<file path="config.mk">
export PLATFORM = ihp-sg13g2
export DESIGN_NAME = fft_stage_scheduler_flat
export DESIGN_NICKNAME = d
export VERILOG_FILES = /design/src/rtl/fft_stage_scheduler_if.sv /design/src/rtl/fft_stage_scheduler.sv /design/src/flat_wrapper.sv
export SDC_FILE = /design/constraint.sdc
export NUM_CORES = 1
export LEC_CHECK = 0
export BUFFER_PORTS_ARGS = -buffer_cell sg13g2_buf_2
export CAP_MARGIN = 0
export CORE_AREA = 35 35 122 125
export CTS_CLUSTER_SIZE = 8
export DETAILED_ROUTE_END_ITERATION = 8
export DIE_AREA = 0 0 157 160
export HOLD_SLACK_MARGIN = 0.1
export PLACE_DENSITY = 0.79
export SKIP_LAST_GASP = 1
export SLEW_MARGIN = 0
export SYNTH_ARGS = -nofsm -noshare
export SYNTH_HDL_FRONTEND = slang
export SYNTH_SLANG_ARGS = --single-unit
</file>
<file path="constraint.sdc">
create_clock -name clk -period 1.1 [get_ports clk]
set_input_delay 0.165 -clock clk [delete_from_list [all_inputs] [get_ports clk]]
set_output_delay 0.165 -clock clk [all_outputs]
set_load 0.01 [all_outputs]
</file>
<file path="src/rtl/fft_stage_scheduler_if.sv">
// Control and address bundle between the transform controller, the scheduler
// and the memory/butterfly pair.
interface fft_stage_scheduler_if #(
    parameter int unsigned N = 16
) ();
    localparam int unsigned A  = $clog2(N);
    localparam int unsigned T  = $clog2(N / 2);
    localparam int unsigned SW = $clog2(A) + 1;

    logic          i_start;
    logic          i_abort;
    logic          o_busy;
    logic          o_done;
    logic [SW-1:0] o_stage;
    logic          o_bank_sel;
    logic          o_rd_en;
    logic [A-1:0]  o_rd_addr_even;
    logic [A-1:0]  o_rd_addr_odd;
    logic [T-1:0]  o_twi_addr;
    logic          o_wr_en;
    logic [A-1:0]  o_wr_addr_top;
    logic [A-1:0]  o_wr_addr_bot;
    logic          o_result_bank;

    modport master (
        output i_start, i_abort,
        input  o_busy, o_done, o_stage, o_bank_sel, o_rd_en, o_rd_addr_even,
               o_rd_addr_odd, o_twi_addr, o_wr_en, o_wr_addr_top, o_wr_addr_bot,
               o_result_bank
    );

    modport slave (
        input  i_start, i_abort,
        output o_busy, o_done, o_stage, o_bank_sel, o_rd_en, o_rd_addr_even,
               o_rd_addr_odd, o_twi_addr, o_wr_en, o_wr_addr_top, o_wr_addr_bot,
               o_result_bank
    );
endinterface

</file>
<file path="src/rtl/fft_stage_scheduler.sv">
// Radix-2 DIT FFT stage sequencer: butterfly read/twiddle addresses, delayed write
// addresses and ping-pong bank select for all log2(N) stages.
module fft_stage_scheduler #(
    parameter int unsigned N      = 16,
    parameter int unsigned RD_LAT = 1,
    parameter int unsigned BF_LAT = 2
) (
    input  logic                 clk,
    input  logic                 rst,
    fft_stage_scheduler_if.slave bus
);
    localparam int unsigned A  = $clog2(N);
    localparam int unsigned T  = $clog2(N / 2);
    localparam int unsigned SW = $clog2(A) + 1;
    localparam int unsigned L  = RD_LAT + BF_LAT;
    localparam int unsigned LW = $clog2(L + 1);

    localparam logic [T-1:0]  K_LAST      = T'(N / 2 - 1);
    localparam logic [SW-1:0] S_LAST      = SW'(A - 1);
    localparam logic [LW-1:0] D_LAST      = LW'(L - 1);
    localparam logic          RESULT_BANK = A % 2 == 1;

    typedef enum logic [1:0] {StIdle, StIssue, StDrain, StDone} state_e;

    state_e        state_q, state_d;
    logic [T-1:0]  k_q, k_d;
    logic [SW-1:0] stage_q, stage_d;
    logic          bank_q, bank_d;
    logic [LW-1:0] dcnt_q, dcnt_d;

    logic          abort;
    logic          start_ok;

    assign abort    = bus.i_abort && (state_q != StIdle);
    assign start_ok = (state_q == StIdle) && bus.i_start && !bus.i_abort;

    always_ff @(posedge clk or negedge rst) begin
        if (!rst) begin
            state_q <= StIdle;
            k_q     <= '0;
            stage_q <= '0;
            bank_q  <= 1'b0;
            dcnt_q  <= '0;
        end else begin
            state_q <= state_d;
            k_q     <= k_d;
            stage_q <= stage_d;
            bank_q  <= bank_d;
            dcnt_q  <= dcnt_d;
        end
    end

    always_comb begin
        state_d = state_q;
        k_d     = k_q;
        stage_d = stage_q;
        bank_d  = bank_q;
        dcnt_d  = dcnt_q;
        if (abort) begin
            state_d = StIdle;
            k_d     = '0;
            stage_d = '0;
            bank_d  = 1'b0;
            dcnt_d  = '0;
        end else begin
            unique case (state_q)
                StIdle: begin
                    if (start_ok) begin
                        state_d = StIssue;
                        k_d     = '0;
                        stage_d = '0;
                        bank_d  = 1'b0;
                        dcnt_d  = '0;
                    end
                end
                StIssue: begin
                    if (k_q == K_LAST) begin
                        state_d = StDrain;
                        dcnt_d  = '0;
                    end else begin
                        k_d = k_q + 1'b1;
                    end
                end
                StDrain: begin
                    if (dcnt_q == D_LAST) begin
                        k_d    = '0;
                        dcnt_d = '0;
                        // Stage/bank stay put on the last stage so o_stage never exceeds A-1.
                        if (stage_q == S_LAST) begin
                            state_d = StDone;
                        end else begin
                            state_d = StIssue;
                            stage_d = stage_q + 1'b1;
                            bank_d  = ~bank_q;
                        end
                    end else begin
                        dcnt_d = dcnt_q + 1'b1;
                    end
                end
                StDone: begin
                    state_d = StIdle;
                    stage_d = '0;
                    bank_d  = 1'b0;
                end
                default: state_d = StIdle;
            endcase
        end
    end

    // Butterfly index k within stage s: insert a zero at bit s for the even leg.
    logic [A-1:0]  k_ext;
    logic [A-1:0]  mask;
    logic [A-1:0]  even_c;
    logic [A-1:0]  odd_c;
    logic [A-1:0]  twi_full;
    logic [SW-1:0] twi_sh;

    always_comb begin
        k_ext    = A'(k_q);
        mask     = (A'(1) << stage_q) - A'(1);
        even_c   = ((k_ext >> stage_q) << (stage_q + 1'b1)) | (k_ext & mask);
        odd_c    = even_c + (A'(1) << stage_q);
        twi_sh   = S_LAST - stage_q;
        twi_full = (k_ext & mask) << twi_sh;
    end

    logic          issue;
    logic          rd_en_q;
    logic [A-1:0]  even_q;
    logic [A-1:0]  odd_q;
    logic [T-1:0]  twi_q;
    logic          busy_q;
    logic          done_q;
    logic [SW-1:0] stage_o_q;
    logic          bank_o_q;
    logic          result_q;

    assign issue = state_q == StIssue;

    // Outputs are registered one cycle behind the state so addresses and flags align.
    always_ff @(posedge clk or negedge rst) begin
        if (!rst) begin
            rd_en_q   <= 1'b0;
            even_q    <= '0;
            odd_q     <= '0;
            twi_q     <= '0;
            busy_q    <= 1'b0;
            done_q    <= 1'b0;
            stage_o_q <= '0;
            bank_o_q  <= 1'b0;
            result_q  <= 1'b0;
        end else if (abort) begin
            rd_en_q   <= 1'b0;
            even_q    <= '0;
            odd_q     <= '0;
            twi_q     <= '0;
            busy_q    <= 1'b0;
            done_q    <= 1'b0;
            stage_o_q <= '0;
            bank_o_q  <= 1'b0;
            result_q  <= 1'b0;
        end else begin
            rd_en_q   <= issue;
            even_q    <= issue ? even_c : '0;
            odd_q     <= issue ? odd_c : '0;
            twi_q     <= issue ? twi_full[T-1:0] : '0;
            busy_q    <= (state_q == StIssue) || (state_q == StDrain);
            done_q    <= state_q == StDone;
            stage_o_q <= stage_q;
            bank_o_q  <= bank_q;
            if (start_ok) begin
                result_q <= 1'b0;
            end else if (state_q == StDone) begin
                result_q <= RESULT_BANK;
            end
        end
    end

    logic [L-1:0] pv_q;
    logic [A-1:0] pe_q [L];
    logic [A-1:0] po_q [L];

    always_ff @(posedge clk or negedge rst) begin
        if (!rst) begin
            for (int i = 0; i < L; i++) begin
                pv_q[i] <= 1'b0;
                pe_q[i] <= '0;
                po_q[i] <= '0;
            end
        end else if (abort) begin
            for (int i = 0; i < L; i++) begin
                pv_q[i] <= 1'b0;
                pe_q[i] <= '0;
                po_q[i] <= '0;
            end
        end else begin
            pv_q[0] <= rd_en_q;
            pe_q[0] <= even_q;
            po_q[0] <= odd_q;
            for (int i = 1; i < L; i++) begin
                pv_q[i] <= pv_q[i-1];
                pe_q[i] <= pe_q[i-1];
                po_q[i] <= po_q[i-1];
            end
        end
    end

    assign bus.o_busy         = busy_q;
    assign bus.o_done         = done_q;
    assign bus.o_stage        = stage_o_q;
    assign bus.o_bank_sel     = bank_o_q;
    assign bus.o_rd_en        = rd_en_q;
    assign bus.o_rd_addr_even = even_q;
    assign bus.o_rd_addr_odd  = odd_q;
    assign bus.o_twi_addr     = twi_q;
    assign bus.o_wr_en        = pv_q[L-1];
    assign bus.o_wr_addr_top  = pe_q[L-1];
    assign bus.o_wr_addr_bot  = po_q[L-1];
    assign bus.o_result_bank  = result_q;
endmodule

</file>
<file path="src/flat_wrapper.sv">
// flat-port wrapper written by rule: the top's interface ports become plain ports
module fft_stage_scheduler_flat 
#(
    parameter int unsigned N      = 16,
    parameter int unsigned RD_LAT = 1,
    parameter int unsigned BF_LAT = 2
)
  (clk, rst, bus_i_start, bus_i_abort, bus_o_busy, bus_o_done, bus_o_stage, bus_o_bank_sel, bus_o_rd_en, bus_o_rd_addr_even, bus_o_rd_addr_odd, bus_o_twi_addr, bus_o_wr_en, bus_o_wr_addr_top, bus_o_wr_addr_bot, bus_o_result_bank);
  fft_stage_scheduler_if #(.N(N)) bus_i ();
  input  logic clk;
  input  logic rst;
  input wire logic [$bits(bus_i.i_start)-1:0] bus_i_start;
  input wire logic [$bits(bus_i.i_abort)-1:0] bus_i_abort;
  output wire logic [$bits(bus_i.o_busy)-1:0] bus_o_busy;
  output wire logic [$bits(bus_i.o_done)-1:0] bus_o_done;
  output wire logic [$bits(bus_i.o_stage)-1:0] bus_o_stage;
  output wire logic [$bits(bus_i.o_bank_sel)-1:0] bus_o_bank_sel;
  output wire logic [$bits(bus_i.o_rd_en)-1:0] bus_o_rd_en;
  output wire logic [$bits(bus_i.o_rd_addr_even)-1:0] bus_o_rd_addr_even;
  output wire logic [$bits(bus_i.o_rd_addr_odd)-1:0] bus_o_rd_addr_odd;
  output wire logic [$bits(bus_i.o_twi_addr)-1:0] bus_o_twi_addr;
  output wire logic [$bits(bus_i.o_wr_en)-1:0] bus_o_wr_en;
  output wire logic [$bits(bus_i.o_wr_addr_top)-1:0] bus_o_wr_addr_top;
  output wire logic [$bits(bus_i.o_wr_addr_bot)-1:0] bus_o_wr_addr_bot;
  output wire logic [$bits(bus_i.o_result_bank)-1:0] bus_o_result_bank;
  assign bus_i.i_start = bus_i_start;
  assign bus_i.i_abort = bus_i_abort;
  assign bus_o_busy = bus_i.o_busy;
  assign bus_o_done = bus_i.o_done;
  assign bus_o_stage = bus_i.o_stage;
  assign bus_o_bank_sel = bus_i.o_bank_sel;
  assign bus_o_rd_en = bus_i.o_rd_en;
  assign bus_o_rd_addr_even = bus_i.o_rd_addr_even;
  assign bus_o_rd_addr_odd = bus_i.o_rd_addr_odd;
  assign bus_o_twi_addr = bus_i.o_twi_addr;
  assign bus_o_wr_en = bus_i.o_wr_en;
  assign bus_o_wr_addr_top = bus_i.o_wr_addr_top;
  assign bus_o_wr_addr_bot = bus_i.o_wr_addr_bot;
  assign bus_o_result_bank = bus_i.o_result_bank;
  fft_stage_scheduler #(.N(N), .RD_LAT(RD_LAT), .BF_LAT(BF_LAT)) u_core (.clk(clk), .rst(rst), .bus(bus_i));
endmodule
</file>
<file path="ihp-sg13g2_excerpts/config.mk">
# Some lines of ihp-sg13g2/config.mk
# A value set with ?= is a default, which the design's own settings replace.
export DONT_USE_CELLS += \
sg13g2_lgcp_1 \
sg13g2_sighold \
sg13g2_slgcp_1 \
sg13g2_dfrbp_2
export IO_PLACER_V ?= Metal2
export IO_PLACER_H ?= Metal3
export CORE_MARGIN ?= 17.5
export PLACE_DENSITY ?= 0.65
export MIN_ROUTING_LAYER    ?= Metal2
export MAX_ROUTING_LAYER    ?= Metal5
</file>
<file path="ihp-sg13g2_excerpts/tech.lef">
# Some lines of ihp-sg13g2/lef/sg13g2_tech.lef
LAYER Metal2
  TYPE ROUTING ;
  DIRECTION VERTICAL ;
  PITCH 0.48 ;
  WIDTH 0.20 ;
END Metal2
LAYER Metal3
  TYPE ROUTING ;
  DIRECTION HORIZONTAL ;
  PITCH 0.42 ;
  WIDTH 0.20 ;
END Metal3
LAYER Metal4
  TYPE ROUTING ;
  DIRECTION VERTICAL ;
  PITCH 0.48 ;
  WIDTH 0.20 ;
END Metal4
LAYER Metal5
  TYPE ROUTING ;
  DIRECTION HORIZONTAL ;
  PITCH 0.42 ;
  WIDTH 0.20 ;
END Metal5
# Some lines of ihp-sg13g2/lef/sg13g2_stdcell.lef
SITE CoreSite
  CLASS CORE ;
  SIZE 0.48 BY 3.78 ;
END CoreSite
</file>
<file path="ihp-sg13g2_excerpts/setRC.tcl">
# Some lines of ihp-sg13g2/setRC.tcl
# Resistance in kohm and capacitance in pF, per um of wire. Final timing uses extracted values instead.
set_layer_rc -layer Metal2 -resistance 2.53519E-03 -capacitance 1.69121E-04
set_layer_rc -layer Metal3 -resistance 1.54329E-03 -capacitance 1.82832E-04
set_layer_rc -layer Metal4 -resistance 6.31424E-04 -capacitance 1.66454E-04
set_layer_rc -layer Metal5 -resistance 6.84051E-04 -capacitance 8.57431E-05
set_wire_rc -signal -resistance 2.07259E-03 -capacitance 1.73072E-04
set_wire_rc -clock -resistance 2.48603E-03 -capacitance 1.44812E-04
</file>
<file path="ihp-sg13g2_excerpts/cells.lib">
/* Parts of the Liberty data used for synthesis and timing (excerpt, values as in the source).
   Cells: for some kinds of gate, the type with the most total area after synthesis of run 1. Some
   cells of the worst setup path after layout of run 1 are included. Some of that path's arcs have
   their delay table, with only the index points near the path's slews and loads. The other tables
   are samples, cut to their first index points. Other cells, attributes and tables are omitted. */
/* ihp-sg13g2/lib/sg13g2_stdcell_typ_1p20V_25C.lib */
library (sg13g2_stdcell_typ_1p20V_25C) {
  delay_model : table_lookup;
  capacitive_load_unit (1,pf);
  leakage_power_unit : "1pW";
  time_unit : "1ns";
  voltage_unit : "1V";
  nom_temperature : 25;
  nom_voltage : 1.2;
  operating_conditions (sg13g2_stdcell_typ_1p20V_25C) {
    process : 1;
    temperature : 25;
    voltage : 1.2;
  }
  lu_table_template (TIMING_DELAY_7x7ds1) {
    variable_1 : input_net_transition;
    variable_2 : total_output_net_capacitance;
  }
  power_lut_template (passive_POWER_7x1ds1) {
    variable_1 : input_transition_time;
  }
  cell (sg13g2_and2_1) {
    area : 9.072;
    cell_leakage_power : 137.61;
    pin (X) {
      direction : "output";
      function : "(A*B)";
    }
    pin (A) {
      direction : "input";
      capacitance : 0.00254256;
    }
    pin (B) {
      direction : "input";
      capacitance : 0.00253612;
    }
  }
  cell (sg13g2_buf_1) {
    area : 7.2576;
    cell_leakage_power : 110.317;
    pin (X) {
      direction : "output";
      function : "A";
    }
    pin (A) {
      direction : "input";
      capacitance : 0.00226339;
    }
  }
  cell (sg13g2_dfrbpq_1) {
    area : 48.9888;
    cell_leakage_power : 510.516;
    pin (Q) {
      direction : "output";
      function : "IQ";
      timing () {
        related_pin : "CLK";
        timing_sense : non_unate;
        timing_type : rising_edge;
        cell_fall (TIMING_DELAY_7x7ds1) {
          index_1 ("0.0186, 0.0966");
          index_2 ("0.0234, 0.039, 0.0648");
          values ( \
            "0.209118, 0.243731, 0.300859", \
            "0.246853, 0.281603, 0.338701" \
          );
        }
      }
    }
    pin (CLK) {
      direction : "input";
      capacitance : 0.00276968;
      internal_power () {
        rise_power (passive_POWER_7x1ds1) {
          index_1 ("0.0186, 0.0966");
          values ( \
            "0.0110468, 0.0106605" \
          );
        }
      }
    }
    pin (D) {
      direction : "input";
      capacitance : 0.00141962;
    }
    pin (RESET_B) {
      direction : "input";
      capacitance : 0.00508666;
    }
    ff (IQ,IQN) {
      clear : "RESET_B'";
      clocked_on : "CLK";
      next_state : "D";
    }
  }
  cell (sg13g2_inv_1) {
    area : 5.4432;
    pin (Y) {
      direction : "output";
      function : "!(A)";
      timing () {
        related_pin : "A";
        timing_sense : negative_unate;
        timing_type : combinational;
        cell_rise (TIMING_DELAY_7x7ds1) {
          index_1 ("0.0186, 0.0966, 0.174");
          index_2 ("0.001, 0.0234, 0.039, 0.0648");
          values ( \
            "0.0205647, 0.0848969, 0.128137, 0.199515", \
            "0.0398334, 0.127379, 0.172342, 0.243951", \
            "0.0494593, 0.16103, 0.211237, 0.285953" \
          );
        }
      }
    }
    pin (A) {
      direction : "input";
      capacitance : 0.00286745;
    }
  }
  cell (sg13g2_nand2_1) {
    area : 7.2576;
    pin (Y) {
      direction : "output";
      function : "!(A*B)";
      timing () {
        related_pin : "B";
        timing_sense : negative_unate;
        timing_type : combinational;
        cell_fall (TIMING_DELAY_7x7ds1) {
          index_1 ("0.0186, 0.0966");
          index_2 ("0.001, 0.0234, 0.039");
          values ( \
            "0.0350609, 0.128175, 0.191859", \
            "0.0596944, 0.16506, 0.229528" \
          );
        }
      }
    }
    pin (A) {
      direction : "input";
      capacitance : 0.00288593;
    }
    pin (B) {
      direction : "input";
      capacitance : 0.00297812;
    }
  }
  cell (sg13g2_nand2_2) {
    area : 10.8864;
    pin (Y) {
      direction : "output";
      function : "!(A*B)";
      timing () {
        related_pin : "A";
        timing_sense : negative_unate;
        timing_type : combinational;
        cell_fall (TIMING_DELAY_7x7ds1) {
          index_1 ("0.0966, 0.174");
          index_2 ("0.001, 0.0468");
          values ( \
            "0.0486642, 0.169885", \
            "0.0604594, 0.205843" \
          );
        }
      }
    }
    pin (A) {
      direction : "input";
      capacitance : 0.00559162;
    }
    pin (B) {
      direction : "input";
      capacitance : 0.00571313;
    }
  }
  cell (sg13g2_nor2_1) {
    area : 7.2576;
    cell_leakage_power : 82.9235;
    pin (Y) {
      direction : "output";
      function : "!(A+B)";
    }
    pin (A) {
      direction : "input";
      capacitance : 0.00304068;
    }
    pin (B) {
      direction : "input";
      capacitance : 0.00291906;
    }
  }
  cell (sg13g2_nor3_1) {
    area : 9.072;
    pin (Y) {
      direction : "output";
      function : "!(A+B+C)";
      timing () {
        related_pin : "C";
        timing_sense : negative_unate;
        timing_type : combinational;
        cell_rise (TIMING_DELAY_7x7ds1) {
          index_1 ("0.0966, 0.174");
          index_2 ("0.001, 0.0234");
          values ( \
            "0.079928, 0.28532", \
            "0.0963977, 0.315647" \
          );
        }
      }
    }
    pin (A) {
      direction : "input";
      capacitance : 0.00301098;
    }
    pin (B) {
      direction : "input";
      capacitance : 0.00302226;
    }
    pin (C) {
      direction : "input";
      capacitance : 0.00289876;
    }
  }
  cell (sg13g2_o21ai_1) {
    area : 9.072;
    cell_leakage_power : 126.64;
    pin (Y) {
      direction : "output";
      function : "!((A1+A2)*B1)";
    }
    pin (A1) {
      direction : "input";
      capacitance : 0.00337155;
    }
    pin (A2) {
      direction : "input";
      capacitance : 0.0033406;
    }
    pin (B1) {
      direction : "input";
      capacitance : 0.00320963;
    }
  }
}
</file>
Use of the excerpt's cells after synthesis of run 1:

Cells by type
* dfrbpq_1: count 56, area 2743.4 µm²
* and2_1: count 33, area 299.4 µm²
* o21ai_1: count 12, area 108.9 µm²
* nor2_1: count 13, area 94.3 µm²
* buf_1: count 12, area 87.1 µm²
* nand2_1: count 9, area 65.3 µm²
* inv_1: count 10, area 54.4 µm²
* nor3_1: count 4, area 36.3 µm²
* nand2_2: count 2, area 21.8 µm²
* other types (20): count 46, area 516.8 µm²
* total: count 197, area 4027.7 µm²

Slew, load and delay along the final worst setup path of run 1:

Loads are pin plus wire capacitance. Wire resistance can move a delay away from a plain table lookup.

* kind: register -> register
* clock arrival at the launching flip-flop: 0.2307 ns

Arcs
* dfrbpq_1: timing arc CLK->Q, edges rise->fall, input wire delay 0.0000 ns, input transition 0.0484 ns, load capacitance 0.0305 pF, arc delay 0.2392 ns, output arrival 0.4700 ns
* inv_1: timing arc A->Y, edges fall->rise, input wire delay 0.0003 ns, input transition 0.0990 ns, load capacitance 0.0240 pF, arc delay 0.1300 ns, output arrival 0.6002 ns
* nand2_2: timing arc A->Y, edges rise->fall, input wire delay 0.0004 ns, input transition 0.1103 ns, load capacitance 0.0268 pF, arc delay 0.1212 ns, output arrival 0.7217 ns
* inv_1: timing arc A->Y, edges fall->rise, input wire delay 0.0003 ns, input transition 0.1021 ns, load capacitance 0.0128 pF, arc delay 0.0872 ns, output arrival 0.8092 ns
* nand2_1: timing arc B->Y, edges rise->fall, input wire delay 0.0001 ns, input transition 0.0726 ns, load capacitance 0.0184 pF, arc delay 0.1307 ns, output arrival 0.9400 ns
* nor3_1: timing arc C->Y, edges fall->rise, input wire delay 0.0002 ns, input transition 0.1324 ns, load capacitance 0.0049 pF, arc delay 0.1248 ns, output arrival 1.0650 ns

* data arrival time: 1.0650 ns
* required time: 1.1919 ns
* setup slack: 0.1269 ns

==> run summary, run 1 <==
The number of setup violations in the final report is 0. The initial antenna violation count is 0. The slew at the pin closest to its max-slew limit is 246 ps.

Dividing the detail-routed wire length by the instance count gives 24.2 µm. The proportion of total power due to net switching came out at 13.9%. The share of layout cells above drive strength 1 came out at 19.8%.

Setup slack on the worst reg-to-reg path comes out at approximately 130 ps. In the detailed route, the total length drawn on Metal3 is 2440 µm. The synthesized area per cell came out at approximately 20 µm². The flow ran to the end, and the final reports show no timing, DRC or antenna violations. The synthesized design spends more area on one cell type than any other, namely sg13g2_dfrbpq_1.

The tree is rooted in a sg13g2_buf_4. The number of routed nets with antenna violations came out at 0. The length in cells of the worst reg-to-reg path came out at 5. The power per cell area is approximately 830 mW/mm². The congestion estimate from routability-driven global placement came to 0.497. The maximum number of pins on one net before global-route repair is 9. Among cell families on the critical path, the largest total delay comes from simple AND/OR/NAND/NOR gates.

The logic gate share of total power is 5.2%. The flop and latch count out of synthesis is 56. The startpoint identified for the worst register-to-register timing path is u_core.state_q[1]. The count of synthesis-stage warnings from yosys came out at 1. The net count reported at finish is between 200 and 250. The first global-routing pass estimated around 9000 µm of wire. The synthesized design devotes to its leading area cell type 68.1% of total area. The number of detailed-routing iterations run before antenna repair came out at 4. The I/O pin total is 32. The die area came out at between 0.02 and 0.03 mm². The number of buffers added on ports is 30.

The count of final max-slew check failures came to 0. The filler-free cell count of the finished design came out at between 200 and 250. The area growth from synthesis to layout is 10.8%. The part of the cycle the worst path needs is around 88%. The repair_antennas step left the layout with diodes totalling 0.

The largest individual stage delay along the critical path comes from the cell sg13g2_dfrbpq_1. The largest fanout on the critical path came out at 8. The detailed placement HPWL came out at approximately 4600 µm.

The portion of total power attributed to sequential cells came out at 76.5%. The peak supply drop came out at roughly 0.0054 V. The static power due to leakage is 220 nW. Cell internal power was estimated by the tool at about 3.2 mW.

The max-fanout violation count came to 0. The number of maximum-capacitance violations came out at 0. The number of vias after detailed routing came out at about 1.3k.

The smallest clock period supported by the final layout is computed as 973 ps. Together, buffers and inverters on the worst path number 2. The die boundary height is 160 µm. Sequential cells were found to cover 68.1% of the synthesized design area. The number of remaining DRC errors came out at 0. In the synthesized netlist the dominant register cell turns out to be sg13g2_dfrbpq_1. The cell seen most often among critical-path stages is sg13g2_inv_1. The placed cell count came out at 231. The data required time at the worst endpoint is 1190 ps.

For this block, the routed nets add up to slightly below 6000 µm of wire. The per-cell via count in the routed design is 5.57. TritonCTS built the clock tree. The number of global-route vias before repair is 1374.

The clock power share came out at 18.2%. The routed length on Metal2 came out at around 3300 µm. The total clock sinks is 56. The number of H-tree levels is 3. Yosys attributes the largest share of cell area to sg13g2_dfrbpq_1 68%, sg13g2_and2_1 7.4%, sg13g2_o21ai_1 2.7%. Detailed routing placed a total of 74 µm of wire on Metal4.

The netlist area before placement is 0.00403 mm². The global routing usage summed across all routing layers came out at roughly 3.3%. The maximum clock rate is around 1.0 GHz. Setup repair after global routing left no endpoint under its margin.

The global-route congestion overflow total is 0. After routing, the total negative slack on setup checks comes to 0 ps. The net count after synthesis came out at 201. The instance count of the mapped netlist is between 150 and 200.

The number of endpoints with negative hold slack in the final report came out at 0. The post-cts sizing count is 0. The kind of launch point of the worst setup path is a flop. In this run the critical register-to-register path is captured at u_core.bus.o_twi_addr[0]. The die outline width is 157 µm. The data arrival time at the worst-slack endpoint came out at 1070 ps. The core region is 0.00755 mm². The initial core utilization is 53.3%.

The worst setup path category is flop to flop. The iteration-0 DRC count of the detailed router came out at 64. The distinct cell type count after synthesis is 29. The number of buffers created by CTS is 9. The post-CTS clock slew at the launch and capture registers of the worst setup and hold paths is 50 ps. The worst hold-check path type is input port to async pin. Walking the worst path, the cells encountered are inv_1, nand2_2, inv_1, nand2_1, nor3_1. The floorplan row count came out at 23. The clock insertion delay at the later pin of the skew report came out at 230 ps. The maximum buffer depth of the clock tree is 2.

The relative slew slack is 90.2%. The largest stage delay on the critical path is 240 ps. The switching power total came out at about 0.52 mW. STA classifies the critical path endpoint as a flop. The count of inserted tapcells came out at 0.

The final clock skew is 4.05 ps.
==> stage by stage <==
stage                     setup slack [ps]  power (mW)  hold WS [ps]  util, %  area (µm²)
after floorplan                        266        3.01           244        -        4030
after global placement                95.8        3.08           245     57.1        4310
after detailed placement              77.3        3.08           246     57.1        4310
after CTS                             65.0        3.75           158     58.9        4450
after global routing                  24.1        3.84           148     59.1        4460
final                                  127        3.72           168     59.1        4460
==> power groups by stage <==
stage                     clock (mW)  combinational (mW)  sequential [mW]
after floorplan                    0               0.120             2.89
after global placement             0               0.191             2.89
after detailed placement           0               0.195             2.89
after CTS                      0.712               0.196             2.85
after global routing           0.777               0.219             2.84
final                          0.679               0.195             2.85
==> cells in the mapped netlist (2+ instances only) <==
master	count
sg13g2_nand2b_1	4
sg13g2_a22oi_1	8
sg13g2_nor4_1	2
sg13g2_and2_1	33
sg13g2_nand3_1	3
sg13g2_a21o_1	4
sg13g2_mux2_1	2
sg13g2_nand2_2	2
sg13g2_or2_1	2
sg13g2_buf_4	2
sg13g2_nand2_1	9
sg13g2_a21oi_1	4
sg13g2_dfrbpq_1	56
sg13g2_inv_1	10
sg13g2_nor2b_1	3
sg13g2_nor3_1	4
sg13g2_buf_2	3
sg13g2_nor2_1	13
sg13g2_o21ai_1	12
sg13g2_buf_1	12
==> metal layers <==
layer   up-vias  part of all wire (%)  GRT usage (%)
Metal2      549                    57           8.23
Metal1      771                     -              -
Metal4        0                   1.3              0
Metal3       28                    42           5.39
Metal5        -                     0              0
==> kinds of logic after synthesis <==
| group | after synthesis | share of synthesized area, % |
|---|---|---|
| muxes | 2 | 0.901 |
| buffers and inverters | 28 | 5.50 |
| DFF | 56 | 68.1 |
| and+or+nand+nor | 81 | 17.9 |
| AOI/OAI and AO/OA | 29 | 7.38 |
| other | 1 | 0.180 |
==> how the worst max path moves through the flow <==
stage / from / to / slack, ps / cells past startpoint
floorplan: u_core.state_q[0] / u_core.bus.o_rd_addr_even[3] / 270 / 6
global placement: u_core.state_q[1] / u_core.bus.o_stage[1] / 100 / 3
detailed placement: u_core.state_q[1] / u_core.bus.o_stage[1] / 80 / 3
CTS: u_core.state_q[1] / u_core.bus.o_stage[1] / 70 / 3
global route: u_core.state_q[1] / u_core.bus.o_twi_addr[0] / 20 / 5
finish: u_core.state_q[1] / u_core.bus.o_twi_addr[0] / 130 / 5
==> flip-flops by register name, indices dropped and copies added, names as in the netlist, 3 cells and up <==
register                   flops
u_core.pe_q                    8
u_core.bus.o_wr_addr_top       4
u_core.bus.o_rd_addr_even      4
u_core.po_q                    8
u_core.k_q                     3
u_core.bus.o_twi_addr          3
u_core.pv_q                    3
u_core.bus.o_stage             3
u_core.stage_q                 3
u_core.bus.o_wr_addr_bot       4
u_core.bus.o_rd_addr_odd       4
==> timing repair <==
| action | in CTS | in global routing |
|---|---|---|
| endpoints found under the setup margin | 0 | 14 |
| setup buffers | 0 | 2 |
| hold buffers | 0 | 0 |
==> cell type report <==
cell class | instances | area, µm²
fillers | 370 | 3090
flip-flops and latches | 56 | 2740
multi-input cells | 112 | 1060
repair buffers | 54 | 470
clock buffers | 9 | 131
inverters | 10 | 54.4
tie cells | 1 | 7.26
==> placed cells by master, fill, tap and decap left out, types with 2 or more instances in the layout <==
cell,synthesis,final
sg13g2_a22oi_1,8,8
sg13g2_a21o_1,4,4
sg13g2_nor2_1,13,13
sg13g2_or2_1,2,2
sg13g2_nor4_1,2,2
sg13g2_dfrbpq_1,56,56
sg13g2_nor3_1,4,4
sg13g2_o21ai_1,12,12
sg13g2_and2_1,33,33
sg13g2_buf_4,2,9
sg13g2_buf_1,12,19
sg13g2_nor2b_1,3,3
sg13g2_mux2_1,2,2
sg13g2_nand2b_1,4,4
sg13g2_nand2_2,2,2
sg13g2_buf_2,3,34
sg13g2_inv_1,10,10
sg13g2_a21oi_1,4,4
sg13g2_nand3_1,3,3
sg13g2_nand2_1,9,9
No activity file was read; power rests on OpenSTA's default activity.
==> run 2: changes to the inputs <==
clock period = 0.95 ns   (was 1.1 ns; I/O delays follow)
==> run 2 against run 1 <==
- register-to-register slack worse by 80 ps
- critical path depth stayed put
- routed wire length is 6.0% higher
- largest cell class unchanged
- largest power group unchanged
==> run summary, run 2 (same netlist as run 1, synthesis figures left out) <==
The tree is rooted in a sg13g2_buf_4. The part of the cycle the worst path needs is 95.1% (+6.6 points). TritonCTS built the clock tree. The worst setup path is captured at a flop. The largest registers in the layout are u_core.pe_q (8), u_core.po_q (8).

The data required time at the worst endpoint is 1070 ps (-120 ps). The global-route congestion overflow total came out at 0 (unchanged). The number of maximum-capacitance violations came out at 0 (unchanged).

The net count reported at finish came out at 253 (+2.0%). The Metal4 usage came out at 0% (unchanged). Traced cell by cell, the critical path runs through buf_4, nor2_1, a22oi_1, nand3_1, a21o_1. The kind of launch point of the worst setup path is a flop. The area of the core came out at 0.00755 mm² (unchanged). The number of buffers created by CTS is 9 (unchanged). The number of buffers added to fix hold violations after cts is 0 (unchanged). The die boundary height came out at 160 µm (unchanged). The cell area after layout came out at 0.00454 mm² (+1.8%). The count of inserted tapcells is 0 (unchanged). The data arrival time at the worst-slack endpoint is 1020 ps (-50 ps). The flow ran to the end, and the final reports show no timing, DRC or antenna violations. The total clock sinks came out at 56 (unchanged). The setup slack at placement came out at -2.69 ps (-80.0 ps). The number of buffers and inverters on the critical path was 1 (-1). The worst hold-check path type is input port to async pin. The filler-free cell count of the finished design is 247 (+2.1%). The power per cell area came out at 955 mW/mm² (+14%).

Broken down by cell family, the worst path's largest delay share belongs to compound AO/OA/AOI/OAI gates. The library cell used most frequently in the layout, excluding fill and tap cells, is sg13g2_dfrbpq_1. The number of routed nets with antenna violations is 0 (unchanged). The final total power was 4.34 mW (+17%). The critical path is of the flop to flop type. The global routing usage on Metal2 is 8.82% (+0.59 points). The wire length of the first global-routing pass came out at 9500 µm (+4.7%). The post-CTS clock slew at the launch and capture registers of the worst setup and hold paths came out at 50 ps (about the same). The slew at the pin closest to its max-slew limit came out at 241 ps (-4.82 ps). The maximum number of pins on one net before global-route repair came to 9 (unchanged). The die outline width is 157 µm (unchanged). The library cells used most frequently in the layout, excluding fill and tap cells, are 54 x sg13g2_dfrbpq_1, 34 x sg13g2_buf_2, 33 x sg13g2_and2_1.

The number of global-route vias before repair is 1428 (+3.9%). The count of final max-slew check failures is 0 (unchanged). The count of inserted antenna diode cells came out at 0 (unchanged). The initial antenna violation count came out at 0 (unchanged). The final RePlAce weighted congestion is 0.494 (-0.50%).

The initial core utilization came out at 53.3% (unchanged). The total placed instance area is 0.00438 mm² (+1.5%). The routed wire length per instance is 25.1 µm (+3.8%).

The maximum clock rate is 1.11 GHz (+7.7%). The end-of-flow core utilization is 60.1% (+1.1 points). The layer flagged by global routing as most heavily used is Metal2.

The floorplan row count was 23 (unchanged). The clock insertion delay at the later pin of the skew report is 230 ps (about the same). The peak supply drop is 0.00517 V (-3.8%). The detailed placement HPWL is 4880 µm (+5.9%). The share of layout cells above drive strength 1 was 22.3% (+2.4 points). The maximum buffer depth of the clock tree came to 2 (unchanged). The number of detailed-routing iterations run before antenna repair is 4 (unchanged). The total routed wirelength is 6210 µm (+6.0%). The Metal3 usage came to 5.38% (-0.014 points). The per-cell via count in the routed design was 5.76 (+3.4%). The clock period minus worst slack is 903 ps (-69.7 ps).

The I/O pin total is 32 (unchanged). The number of endpoints with negative hold slack in the final report came out at 0 (unchanged). The final clock skew was 7.44 ps (+3.39 ps).

The number of H-tree levels came out at 3 (unchanged). The number of remaining DRC errors came out at 0 (unchanged). The die area came out at 0.0251 mm² (unchanged). The relative slew slack came out at 90.4% (+0.19 points). The largest stage delay on the critical path is 210 ps (-30 ps). Relative to the synthesized area, the layout overhead comes to 12.7%. The iteration-0 DRC count of the detailed router is 84 (+31%). The number of setup violations in the final report was 0 (unchanged).

The largest fanout on the critical path came to 6 (-2). The final worst slack came out at 46.7 ps (-80.3 ps). On the critical path, the stage with the largest delay is an instance of sg13g2_dfrbpq_2.

The static power due to leakage is 210 nW (-4.5%). The placed cell count came out at 236 (+2.2%). The number of buffers added on ports came to 30 (unchanged).

The number of vias after detailed routing is 1423 (+5.6%). The total of fill cells in the finished design is 394 (+6.5%). The max-fanout violation count is 0 (unchanged). The global routing usage summed across all routing layers is 3.47% (+0.13 points).
==> run 2: worst reg2reg max path: cells and delay by family (launching register included) <==
| family | cells | stage delay, ps |
|---|---|---|
| compound gates | 2 | 270 |
| buf+inv | 1 | 110 |
| simple gates | 2 | 190 |
| flops | 1 | 210 |
==> run 2: cell type report <==
type / instances / area, µm² / share of cell area (%)
repair buffers: 59 / 537 / 11.8
tie cells: 1 / 7.26 / 0.160
multi-input cells: 112 / 1070 / 23.5
inverters: 10 / 54.4 / 1.20
clock buffers: 9 / 131 / 2.88
flip-flops and latches: 56 / 2750 / 60.5
==> run 2: worst paths after layout <==
path / start / endpoint / slack (ps) / depth (start not counted)
setup / recovery: u_core.state_q[0] / u_core.bank_q / 50 / 5
hold / removal: rst / u_core.bus.o_rd_addr_even[2] / 150 / 1
setup reg to reg: u_core.state_q[0] / u_core.bank_q / 50 / 5
hold reg to reg: u_core.po_q[4] / u_core.bus.o_wr_addr_bot[0] / 260 / 1
max in group asynchronous: rst / u_core.bus.o_rd_addr_odd[1] / 430 / 3
min in group clk: bus_i_abort / u_core.bus.o_rd_en / 210 / 4
==> run 2: through the flow <==
step | setup TNS [ps] | hold slack, ps
finish | 0 | 150
CTS | 0 | 152
floorplan | 0 | 240
detailed placement | -2.69 | 246
global placement | 0 | 245
global route | -7.61 | 131
==> run 2: power by group <==
part           total, mW  internal [mW]  switching, mW
Combinational      0.240         0.0958          0.144
Clock              0.795          0.349          0.446
Sequential          3.30           3.27         0.0279
Total               4.34           3.72          0.618
==> run 2: timing repair <==
item | in CTS | in global routing
pin swaps | 0 | 3
resized for setup | 1 | 4
setup buffers | 0 | 2
setup endpoints to repair | 3 | 10
hold endpoints to repair | 0 | 0
==> run 2: per-layer routing <==
layer   wire length [µm]  share of wire [%]
Metal5                 0                  0
Metal4               118                1.9
Metal3              2560                 41
Metal2              3530                 57
==> run 3: changes to the inputs <==
PLACE_DENSITY = 0.78   (was 0.79)
==> run 3 against run 2 <==
- routed wire length fell by 0.87%
- maximum frequency fell by 0.92%
- combinational power rose by 6%
- critical path depth did not move
- setup slack got worse by 8.4 ps
- total power rose by 0.49%
- die area did not move
- cell count did not move
- utilization rose by 0.55 points
- sequential share of layout area fell by 0.51 points
- clock-buffer cell count did not move
- critical endpoint is now u_core.k_q[1]
- largest cell class unchanged
- largest power group unchanged
- highest routed layer unchanged
==> run summary, run 3 (same netlist as run 1, synthesis figures left out) <==
The run finished with clean final reports. The worst setup path is of the flop to flop kind. The net count reported at finish is 253 (unchanged). The global routing usage summed across all routing layers came to 3.39% (-0.082 points).

The clock insertion delay at the later pin of the skew report came out at 230 ps (about the same). The number of buffers and inverters on the critical path is 2 (+1). The maximum buffer depth of the clock tree came to 2 (unchanged). The top cell types in the final layout, fill and taps aside, are 53 x sg13g2_dfrbpq_1, 38 x sg13g2_buf_2, 33 x sg13g2_and2_1.

The clock tree from TritonCTS is done. The setup TNS came out at 0 ps (unchanged). The worst setup path is launched from a flop. The I/O pin total was 32 (unchanged). The number of vias after detailed routing came out at 1413 (-0.70%).

The proportion of total power due to net switching was 14.3% (+0.071 points). The final RePlAce weighted congestion came to 0.499 (+0.93%). The number of maximum-capacitance violations came out at 0 (unchanged).

The detailed placement HPWL came out at 4760 µm (-2.5%). The relative slew slack is 91.4% (+1.1 points). The logic gate share of total power was 5.9% (+0.4 points). The area of the core came out at 0.00755 mm² (unchanged).

The number of buffers added on ports is 30 (unchanged). The detailed-routed wire length on Metal4 is 185 µm (+57%). The post-CTS clock slew at the launch and capture registers of the worst setup and hold paths came out at 50 ps (about the same).

The total clock sinks came out at 56 (unchanged). The per-cell via count in the routed design is 5.72 (-0.70%). In this run the worst hold path is classified as input port to async pin. The data required time at the worst endpoint is 1060 ps (about the same). The portion of total power attributed to sequential cells is 75.7% (-0.4 points). On the critical path, the stage with the largest delay is an instance of sg13g2_dfrbpq_2.

The area added between synthesis and finish came out at 13.8%. The sequential cell area is 0.00275 mm² (about the same). The number of global-route vias before repair was 1390 (-2.7%).

The data arrival time at the worst-slack endpoint was 1020 ps (about the same). The clock period minus worst slack came out at 912 ps (+8.37 ps). The maximum number of pins on one net before global-route repair is 9 (unchanged). The number of H-tree levels was 3 (unchanged). The signal on the critical path passes through inv_1, a22oi_1, buf_1, o21ai_1, a22oi_1. The die area came out at 0.0251 mm² (unchanged).

The part of the cycle the worst path needs is 96.0% (+0.88 points). The number of setup violations in the final report is 0 (unchanged). The total routed wirelength is 6160 µm (-0.87%).

Setup repair after global routing could not meet its margin everywhere. The cell sitting at the root of the clock tree is a sg13g2_buf_4. Routed signal wires occupy layers up through Metal4. The largest registers in the layout are u_core.pe_q (8), u_core.po_q (8). The wire length of the first global-routing pass is 9220 µm (-2.9%).

The largest fanout on the critical path came out at 8 (+2). The die boundary height was 160 µm (unchanged). The total placed instance area is 0.00441 mm² (+0.79%). The library cell used most frequently in the layout, excluding fill and tap cells, is sg13g2_dfrbpq_1. The iteration-0 DRC count of the detailed router is 65 (-23%).

The cell family with the largest share of critical-path delay is compound AO/OA/AOI/OAI gates. The cell area after layout came out at 0.00458 mm² (+0.92%). The clock power share came out at 18.4% (about the same).

The routed wire length per instance is 24.9 µm (-0.87%). The maximum clock rate is 1.10 GHz (-0.92%). The number of detailed-routing iterations run before antenna repair came out at 4 (unchanged). The power per cell area came out at 951 mW/mm² (-0.42%). The max-fanout violation count is 0 (unchanged). The count of inserted tapcells is 0 (unchanged). The global-route congestion overflow total came to 0 (unchanged). The initial core utilization is 53.3% (unchanged). The post-route worst hold slack came out at 182 ps (+31.7 ps). STA classifies the critical path endpoint as a flop. The final total power is 4.36 mW (+0.49%). The register-to-register setup slack came out at 40 ps (about the same).

The final clock skew came out at 7.41 ps (-0.0294 ps). The number of endpoints with negative hold slack in the final report is 0 (unchanged). The total of fill cells in the finished design is 366 (-7.1%).

The initial antenna violation count is 0 (unchanged). The count of final max-slew check failures came out at 0 (unchanged). The count of inserted antenna diode cells came to 0 (unchanged). The total area of multi-input combinational cells was 0.00107 mm² (+0.68%). The switching power total is 0.624 mW (+0.99%). The largest stage delay on the critical path came to 240 ps (+30 ps). The end-of-flow core utilization is 60.7% (+0.55 points).

The peak supply drop is 0.00518 V (+0.15%). The number of buffers created by CTS is 9 (unchanged). The floorplan row count came out at 23 (unchanged). The static power due to leakage came to 214 nW (+2.1%).

The internal power came to 3.73 mW (+0.41%). The critical path starts at u_core.state_q[1]. The number of remaining DRC errors is 0 (unchanged). The share of layout cells above drive strength 1 came out at 25.1% (+2.8 points). The launch point of the worst reg-to-reg path is u_core.state_q[1]. The cell seen most often among critical-path stages is sg13g2_a22oi_1. The slew at the pin closest to its max-slew limit is 215 ps (-26.6 ps).

The number of routed nets with antenna violations is 0 (unchanged). The routed length on Metal2 was 3390 µm (-3.9%). The Metal3 wire length came out at 2580 µm (+0.62%).

The die outline width is 157 µm (unchanged).
[run 3: worst paths after layout]
| path | to | cells past startpoint |
|---|---|---|
| min reg2reg | u_core.bus.o_wr_addr_top[0] | 1 |
| min | u_core.state_q[1] | 1 |
| max in group asynchronous | u_core.bank_q | 2 |
| max reg2reg | u_core.k_q[1] | 5 |
| min in group clk | u_core.state_q[0] | 4 |
| max | u_core.k_q[1] | 5 |
[run 3: stage by stage]
| step | std cells | setup slack [ps] |
|---|---|---|
| after detailed placement | 236 | 20.2 |
| after global placement | 236 | 63.4 |
| final | 247 | 38.3 |
| after CTS | 245 | 8.67 |
| after global routing | 247 | -4.42 |
| after floorplan | 197 | 116 |
[run 3: power groups by stage]
stage          Clock [mW]  Sequential (mW)  Combinational [mW]
6_report            0.803             3.30               0.255
5_1_grt             0.920             3.30               0.286
4_1_cts             0.834             3.30               0.253
3_5_place_dp            0             3.34               0.252
3_3_place_gp            0             3.34               0.247
2_1_floorplan           0             3.34               0.139
[run 3: repair_timing]
action / in CTS / in global routing
setup buffers: 0 / 2
endpoints found under the setup margin: 0 / 15
resized for setup: 0 / 8
hold buffers: 0 / 0
[run 3: metal layers]
| layer | GRT usage (%) | vias up |
|---|---|---|
| Metal4 | 0 | 0 |
| Metal2 | 8.52 | 603 |
| Metal5 | 0 | - |
| Metal3 | 5.32 | 29 |
| Metal1 | - | 781 |
[run 3: layout make-up]
cell class | count | share of cell area [%]
Timing Repair Buffer | 59 | 12.4
Multi-Input combinational cell | 112 | 23.4
Clock buffer | 9 | 2.85
Sequential cell | 56 | 60.0
Tie cell | 1 | 0.158
Inverter | 10 | 1.19
